$ cat src/rtl/video_bus_arb.sv
// Two-requester arbiter and sequencer for the video host port.
// Round-robin grant, registered strobes, fixed read latency.
module video_bus_arb #(
  parameter int ADDR_W     = 13,
  parameter int DATA_W     = 8,
  parameter int RD_LAT     = 1,
  parameter int BLANK_ONLY = 0
) (
  input  logic              clk,
  input  logic              NRST,
  input  logic              vid_blank,
  input  logic              r0_req,
  input  logic              r0_we,
  input  logic              r0_ctl,
  input  logic [ADDR_W-1:0] r0_addr,
  input  logic [DATA_W-1:0] r0_wdata,
  output logic              r0_ack,
  input  logic              r1_req,
  input  logic              r1_we,
  input  logic              r1_ctl,
  input  logic [ADDR_W-1:0] r1_addr,
  input  logic [DATA_W-1:0] r1_wdata,
  output logic              r1_ack,
  output logic [DATA_W-1:0] rdata,
  output logic              sel_ram,
  output logic              sel_ctl,
  output logic              we,
  output logic [ADDR_W-1:0] addr,
  output logic [DATA_W-1:0] din,
  input  logic [DATA_W-1:0] ram_dout,
  input  logic [DATA_W-1:0] ctl_dout,
  output logic              busy
);

  localparam logic [2:0] LAT  = 3'(RD_LAT);
  localparam logic       GATE = (BLANK_ONLY != 0);

  typedef enum logic [1:0] {
    IDLE,
    ISSUE,
    WAIT,
    ACK
  } state_t;

  state_t              state, state_n;
  logic                lat_id, lat_id_n;
  logic                lat_we, lat_we_n;
  logic                lat_ctl, lat_ctl_n;
  logic                last_grant, last_n;
  logic [2:0]          cnt, cnt_n;
  logic                sel_ram_n, sel_ctl_n, we_n;
  logic                ack0_n, ack1_n, busy_n;
  logic [ADDR_W-1:0]   addr_n;
  logic [DATA_W-1:0]   din_n, rdata_n;
  logic                el0, el1, gid, g_ctl;

  // Eligibility: control accesses are never gated by blanking.
  always_comb begin
    el0 = r0_req & (r0_ctl | ~GATE | vid_blank);
    el1 = r1_req & (r1_ctl | ~GATE | vid_blank);
  end

  // Next-state and next-output logic; all outputs are registered.
  always_comb begin
    state_n   = state;
    lat_id_n  = lat_id;
    lat_we_n  = lat_we;
    lat_ctl_n = lat_ctl;
    last_n    = last_grant;
    cnt_n     = cnt;
    sel_ram_n = 1'b0;
    sel_ctl_n = 1'b0;
    we_n      = 1'b0;
    ack0_n    = 1'b0;
    ack1_n    = 1'b0;
    addr_n    = addr;
    din_n     = din;
    rdata_n   = rdata;
    gid       = 1'b0;
    g_ctl     = 1'b0;
    unique case (state)
      IDLE: begin
        if (el0 | el1) begin
          gid       = (el0 & el1) ? ~last_grant : el1;
          g_ctl     = gid ? r1_ctl : r0_ctl;
          lat_id_n  = gid;
          lat_we_n  = gid ? r1_we : r0_we;
          lat_ctl_n = g_ctl;
          last_n    = gid;
          sel_ram_n = ~g_ctl;
          sel_ctl_n = g_ctl;
          we_n      = gid ? r1_we : r0_we;
          addr_n    = gid ? r1_addr : r0_addr;
          din_n     = gid ? r1_wdata : r0_wdata;
          state_n   = ISSUE;
        end
      end
      ISSUE: begin
        if (lat_we) begin
          ack0_n  = ~lat_id;
          ack1_n  = lat_id;
          state_n = ACK;
        end else begin
          cnt_n   = LAT;
          state_n = WAIT;
        end
      end
      WAIT: begin
        if (cnt == 3'd1) begin
          rdata_n = lat_ctl ? ctl_dout : ram_dout;
          ack0_n  = ~lat_id;
          ack1_n  = lat_id;
          state_n = ACK;
        end else begin
          cnt_n = cnt - 3'd1;
        end
      end
      ACK: begin
        state_n = IDLE;
      end
      default: begin
        state_n = IDLE;
      end
    endcase
    busy_n = (state_n != IDLE);
  end

  // State, latched command and registered outputs.
  always_ff @(posedge clk or negedge NRST) begin
    if (!NRST) begin
      state      <= IDLE;
      lat_id     <= 1'b0;
      lat_we     <= 1'b0;
      lat_ctl    <= 1'b0;
      last_grant <= 1'b1;
      cnt        <= 3'd0;
      sel_ram    <= 1'b0;
      sel_ctl    <= 1'b0;
      we         <= 1'b0;
      r0_ack     <= 1'b0;
      r1_ack     <= 1'b0;
      busy       <= 1'b0;
      addr       <= '0;
      din        <= '0;
      rdata      <= '0;
    end else begin
      state      <= state_n;
      lat_id     <= lat_id_n;
      lat_we     <= lat_we_n;
      lat_ctl    <= lat_ctl_n;
      last_grant <= last_n;
      cnt        <= cnt_n;
      sel_ram    <= sel_ram_n;
      sel_ctl    <= sel_ctl_n;
      we         <= we_n;
      r0_ack     <= ack0_n;
      r1_ack     <= ack1_n;
      busy       <= busy_n;
      addr       <= addr_n;
      din        <= din_n;
      rdata      <= rdata_n;
    end
  end

endmodule

$ cat config.mk
export PLATFORM = ihp-sg13g2
export DESIGN_NAME = video_bus_arb
export DESIGN_NICKNAME = d
export VERILOG_FILES = /design/src/rtl/video_bus_arb.sv
export SDC_FILE = /design/constraint.sdc
export NUM_CORES = 1
export LEC_CHECK = 0
export BUFFER_PORTS_ARGS = -buffer_cell sg13g2_buf_2
export CAP_MARGIN = 20
export CORE_UTILIZATION = 44
export CTS_CLUSTER_DIAMETER = 200
export DETAILED_ROUTE_END_ITERATION = 10
export PLACE_DENSITY = 0.75
export RECOVER_POWER = 50
export SYNTH_ARGS = -nofsm -noshare
export SYNTH_HDL_FRONTEND = slang
export SYNTH_SLANG_ARGS = --single-unit
$ cat constraint.sdc
create_clock -name clk -period 1 [get_ports clk]
set_clock_uncertainty 0.1 [all_clocks]
set_input_delay 0.05 -clock clk [delete_from_list [all_inputs] [get_ports clk]]
set_output_delay 0.05 -clock clk [all_outputs]
set_load 0.01 [all_outputs]
==> metrics.md, run 1 <==
| Metric | Value |
|---|---|
| Die footprint | 16,800 µm² |
| Ys Warns | 1 |
| Endpoints failing setup | 0 |
| Top cells by area, synth | dfrbpq_1 55%, nand4_1 12%, mux2_1 7.4%, nand3_1 5.8%, o21ai_1 5.8% |
| Min-delay src | ctl_dout[5] |
| Worst vdd ir | 0.0204 V |
| Worst-Margin Slew | 0.256 ns |
| Arr. time, crit path | 0.97 ns |
| Post-place setup slack | -0.00734 ns |
| Max Fclk | 1030 MHz |
| Crit path setup slack, layout | 0.0278 ns |
| Antenna cell count | 0 |
| Critical Path End Type | register |
| CTS Sinks | 44 |
| Die Span Y | 130 µm |
| IO Count | 102 |
| Sequential power share | 0.502 |
| Flops & latches, synth | 44 |
| Outcome | finished clean |
| Cells after synthesis | 217 |
| R2R Path Start | state[1] |
| Area Growth Syn to Fin | 58.4% |
| Reg area | 2160 µm² |
| Area leader, netlist | dfrbpq_1 |
| Initial antenna violation count | 0 |
| Clk slew on worst S/H paths | 0.05 ns |
| Drt drc | 0 |
| Switch Pwr | 2.11 mW |
| CTS H-tree lvls | 3 |
| Final Max Slew Viols | 0 |
| Wire length per cell | 27.9 µm |
| Post-route setup TNS | 0 ns |
| Synthesized area | 3940 µm² |
| Iteration-0 DRC Markers | 147 |
| R2R cell count | 4 |
| Largest net degree at the start of global routing | 9 |
| Multi-input logic area | 1600 µm² |
| Clock root cell | buf_4 |
| Initial Util | 0.461 |
| Core area | 8530 µm² |
| Synth Flop Type | dfrbpq_1 |
| CTS buffer count | 9 |
| Internal power | 5.52 mW |
| Max_cap viols | 0 |
| Synth cell types | 25 |
| Final std cells w/o fill | 408 |
| Syn Area/Cell | 18.1 µm² |
| Startpoint types | register |
| Crit Path Max Fanout | 8 |
| Hold path depth | 3 |
| Worst hold slack | 0.00753 ns |
| Critical path required time | 1.00 ns |
| Antenna-violating nets left | 0 |
| R2R Setup Slk | 0.03 ns |
| RSZ-0062 raised after global routing | true |
| Via density | 6.13 |
| Fin nets | 470 |
| Overflow after GRT | 0 |
| Cell Pwr Density | 1220 nW/µm² |
| Critical path startpoint | state[1] |
| Final Util | 0.730 |
| Via count | 2,501 |
| Syn_nets | 284 |
| Register area share after synthesis | 0.548 |
| Fin. Hold Viols | 0 |
| All-Layer GR Usage | 0.0912 |
| Static Leak | 204 nW |
| Die W | 130 µm |
| Synth top cells by count | 44 x dfrbpq_1, 44 x nand4_1, 25 x nand3_1, 25 x o21ai_1, 21 x buf_1 |
| Vias in the first global route | 2,479 |
| Tapcell Cnt | 0 |
| Fillcell total | 350 |
| TritonRoute pass-1 iters | 4 |
| Setup CP Type | reg -> reg |
| Area share of the largest cell type after synthesis | 0.548 |
| CTS tree | built |
| Worst Hold Class | in -> reg |
| Final min period | 0.972 ns |
| Total wire length | 11,400 µm |
| DPL Wire Length | 7600 µm |
| Dpl cells | 337 |
| RD Place Congestion | 0.535 |
| Global-route wire length before repair | 16,600 µm |
| Part of the cycle the worst path needs | 0.972 |
| Relative slew slack | 0.898 |
| Fraction of layout cells with a size suffix above 1 | 0.319 |
| Sw Share | 0.276 |
| Clock share of power | 0.104 |
| Port Buffer Count | 100 |
| Max-fanout violation count | 0 |
| Cell Rows | 24 |
| Combinational share of power | 0.394 |
| Clock Path Buffers | 2 |
| Skew-Pair Late Insertion Delay | 0.23 ns |
==> routing by layer <==
| layer | share of wire | track usage | wire, µm |
|---|---|---|---|
| Metal5 | 0 | 0 | 0 |
| Metal4 | 0.075 | 0.00801 | 859 |
| Metal3 | 0.41 | 0.126 | 4630 |
| Metal2 | 0.52 | 0.247 | 5920 |
==> layout by cell type (no fill, tap or decap), types with 2 or more instances in the layout <==
master | Yosys | layout
a21oi_1 | 3 | 3
a221oi_1 | 3 | 3
a22oi_1 | 2 | 2
and2_1 | 2 | 2
buf_1 | 21 | 38
buf_2 | 0 | 98
buf_4 | 0 | 12
buf_8 | 0 | 9
dfrbpq_1 | 44 | 41
dfrbpq_2 | 0 | 3
dlygate4sd3_1 | 0 | 50
inv_1 | 7 | 11
mux2_1 | 16 | 16
nand2_1 | 6 | 6
nand2b_1 | 4 | 3
nand2b_2 | 1 | 2
nand3_1 | 25 | 25
nand4_1 | 44 | 44
nor2_1 | 4 | 3
o21ai_1 | 25 | 25
==> metrics by stage <==
| step | area [µm²] | power (mW) |
|---|---|---|
| final | 6230 | 7.62 |
| after CTS | 6150 | 7.50 |
| after detailed placement | 5160 | 6.56 |
| after global routing | 6230 | 8.02 |
| after floorplan | 3940 | 5.25 |
| after global placement | 5160 | 6.48 |
==> flip-flops by register name, indices dropped and copies added, names as in the netlist, 2 cells and up <==
| name | flops |
|---|---|
| addr | 13 |
| cnt | 3 |
| din | 8 |
| rdata | 8 |
| state | 2 |
==> power by group through the flow <==
stage / logic (mW) / registers, mW / clock network (mW)
3_5_place_dp: 2.72 / 3.84 / 0
5_1_grt: 3.25 / 3.89 / 0.880
4_1_cts: 2.89 / 3.82 / 0.800
3_3_place_gp: 2.67 / 3.82 / 0
6_report: 3.00 / 3.83 / 0.793
2_1_floorplan: 1.31 / 3.94 / 0
==> final cells by class <==
cell class / count / share of cell area
Sequential cell: 44 / 0.347
Inverter: 7 / 0.00611
Clock inverter: 4 / 0.00349
Multi-Input combinational cell: 145 / 0.256
Timing Repair Buffer: 196 / 0.363
Clock buffer: 12 / 0.0245
==> critical path, cell delays in order (launching register included) <==
cell and delay [ns]:
dfrbpq_2 0.21, or2_2 0.17, buf_4 0.11, o21ai_1 0.14, nand3_1 0.12
==> timing repair <==
action | in CTS | in global routing
gates resized for setup | 2 | 8
gates cloned | 0 | 0
setup buffers | 0 | 5
pin swaps | 0 | 9
endpoints found under the setup margin | 5 | 32
endpoints found under the hold margin | 28 | 1
hold buffers | 49 | 1
==> final timing paths <==
kind	end
worst max-delay path	addr[4]
worst min-delay path	rdata[5]
worst max register to register	addr[4]
worst min register to register	r0_ack
max in group asynchronous	din[3]
min in group asynchronous	sel_ram
==> logic make-up (layout without fill, tap and decap cells) <==
kind of cell	count (synthesis)	after routing	synth area share
and+or+nand+nor	94	94	0.242
xor gates and xnor gates	1	1	0.00369
AOI/OAI and AO/OA	34	34	0.0844
DFF	44	44	0.548
muxes	16	16	0.0738
buffers and inverters	28	219	0.0484
No activity file was read; power rests on OpenSTA's default activity.
==> inputs of run 2 (changes only) <==
- CORE_UTILIZATION: 44 -> 49
- HOLD_SLACK_MARGIN: not set -> 0.08
- PLACE_DENSITY: 0.75 -> 0.8
- clock period: 1 -> 0.91 ns (I/O delays scaled with it)
==> run 2 against run 1 <==
The run now ends with setup timing unresolved. Maximum frequency decreased by 8.7%. Flip-flop and latch count is the same. First-iteration DRC count increased by 110%. Sequential power increased by 11%. Wire length grew 28%. Setup slack worse by 0.18 ns. Critical path type unchanged.
==> metrics.md, run 2 (synthesized netlist as in run 1, its figures left out) <==
| Metric | Value |
|---|---|
| Outcome | finished with violations |
| Failing checks | setup timing |
| Die W | 125 µm |
| R2R cell count | 4 |
| Ordered list of cells on the worst path | or2_2, buf_2, o21ai_1, nand3_1 |
| Final Max Slew Viols | 0 |
| Clock share of power | 0.099 |
| Fraction of layout cells with a size suffix above 1 | 0.278 |
| Port Buffer Count | 100 |
| Skew-Pair Late Insertion Delay | 0.23 ns |
| Layout Cell Area excl Fill | 6700 µm² |
| Setup CP Type | reg -> reg |
| Overflow after GRT | 0 |
| Placed Area | 5180 µm² |
| Crit. path cell count | 4 |
| Antenna cell count | 0 |
| Post-route setup TNS | -4.30 ns |
| Die footprint | 15,500 µm² |
| Via count | 2,920 |
| Die Span Y | 125 µm |
| Static Leak | 144 nW |
| Area Growth Syn to Fin | 70.1% |
| Max-fanout violation count | 0 |
| Iteration-0 DRC Markers | 315 |
| R2R Path Start | state[1] |
| Via density | 6.65 |
| R2R Setup Slk | -0.15 ns |
| Critical path startpoint | state[1] |
| Combinational share of power | 0.420 |
| IO Count | 102 |
| Most frequent cells in the layout | 82 x buf_2, 73 x dlygate4sd3_1, 56 x buf_1 |
| Reg area | 2160 µm² |
| Antenna-violating nets left | 0 |
| Worst-Margin Slew | 0.242 ns |
| All-Layer GR Usage | 0.127 |
| Reg with most FFs | addr |
| Switch Pwr | 2.64 mW |
| Final min period | 1.06 ns |
| Core area | 7760 µm² |
| Critical path required time | 0.89 ns |
| Fin nets | 501 |
| Crit path setup slack, layout | -0.154 ns |
| Endpoints failing setup | 53 |
| Arr. time, crit path | 1.05 ns |
| Worst vdd ir | 0.0139 V |
| CTS tree | built |
| CP Capture Point | din[4] |
| Fin. Hold Viols | 0 |
| Critical Path End Type | register |
| Delay-heaviest family, CP | simple AND/OR/NAND/NOR gates |
| Clk slew on worst S/H paths | 0.05 ns |
| Worst Path Buf+Inv | 1 |
| TritonRoute pass-1 iters | 5 |
| Commonest non-fill, non-tap cell in the layout | buf_2 |
| Max Fclk | 940 MHz |
| Vias in the first global route | 2,891 |
| Worst Hold Class | in -> reg |
| Total power | 8.87 mW |
| CTS Sinks | 44 |
| Max stage delay cell, worst path | dfrbpq_2 |
| Crit Path Max Fanout | 5 |
| WL Metal3 | 5530 µm |
| Max_cap viols | 0 |
| Cell Pwr Density | 1320 nW/µm² |
| CTS H-tree lvls | 3 |
| Tapcell Cnt | 0 |
| Part of the cycle the worst path needs | 1.17 |
| Cell Rows | 23 |
| Drt drc | 0 |
| Max reg flops | 13 |
| Relative slew slack | 0.904 |
| Worst hold slack | 0.0568 ns |
| Clock root cell | buf_4 |
| RD Place Congestion | 0.564 |
| CTS buffer count | 9 |
| Largest net degree at the start of global routing | 9 |
| Max incr delay on CP | 0.22 ns |
| Initial Util | 0.507 |
| Metal4 wire len | 2060 µm |
| RSZ-0062 raised after global routing | true |
| Internal power | 6.23 mW |
| Total wire length | 14,600 µm |
| Multi-input logic area | 1610 µm² |
| DPL Wire Length | 7810 µm |
| Clock Path Buffers | 2 |
| Wl on Metal2 | 7020 µm |
| Fillcell total | 238 |
| Startpoint types | register |
| Sw Share | 0.298 |
| Regs by FF count | addr x13, din x8, rdata x8 |
| Reg2reg end | din[4] |
| Initial antenna violation count | 0 |
| Sequential power share | 0.480 |
| Wire length per cell | 33.3 µm |
| Global-route wire length before repair | 21,500 µm |
[run 2: changes by cell type in the layout (fill, tap and decap cells not counted)]
cell,change
nand2b_1,-1
nand2_1,-1
buf_16,-1
dlygate4sd3_1,+23
buf_4,+3
buf_1,+18
buf_8,+4
nand2b_2,+1
buf_2,-16
nand2_2,+1
[run 2: worst min path at each step]
stage,startpoint,to,slack [ns],depth (start not counted)
floorplan,NRST,addr[0],0.04,0
global placement,r1_addr[8],addr[8],0.14,3
detailed placement,r1_wdata[2],din[2],0.14,3
CTS,ctl_dout[4],rdata[4],0.008,3
global route,r0_req,sel_ctl,0.05,4
finish,r0_req,sel_ctl,0.06,4
[run 2: per-stage QoR]
stage | utilization | setup WS (ns) | cells
after global routing | 0.863 | -0.164 | 439
after floorplan | - | -0.188 | 217
after CTS | 0.855 | -0.0797 | 433
final | 0.863 | -0.154 | 439
after detailed placement | 0.667 | -0.0836 | 342
after global placement | 0.667 | -0.0431 | 342
[run 2: tightest hold or removal path, cell delays in order]
cell      delay [ns]
buf_2           0.09
nand2b_2        0.10
nand2_1         0.05
a21oi_1         0.05
[run 2: what timing repair did]
action,in CTS,in global routing
gates resized for setup,12,14
pin swaps,12,35
hold buffers,71,2
setup endpoints to repair,36,40
endpoints found under the hold margin,45,3
setup buffers,4,4
[run 2: metal layers]
metal   vias to the layer above  track usage  part of all wire
Metal3                      274        0.167              0.38
Metal4                        2       0.0362              0.14
Metal1                     1292            -                 -
Metal2                     1352        0.332              0.48
Metal5                        -            0           0.00014
[run 2: area by class of cell]
type / count / share of cell area
clock inverter: 4 / 0.00325
timing repair buffer: 227 / 0.405
inverter: 7 / 0.00569
clock buffer: 12 / 0.0228
sequential: 44 / 0.323
multi-input combinational: 145 / 0.240
[run 2: power by group through the flow]
| stage | sequential, mW | combinational, mW | clock (mW) |
|---|---|---|---|
| finish | 4.26 | 3.73 | 0.881 |
| global route | 4.32 | 3.98 | 0.963 |
| CTS | 4.21 | 3.47 | 0.875 |
| detailed placement | 4.25 | 3.00 | 0 |
| global placement | 4.23 | 2.91 | 0 |
| floorplan | 4.33 | 1.60 | 0 |
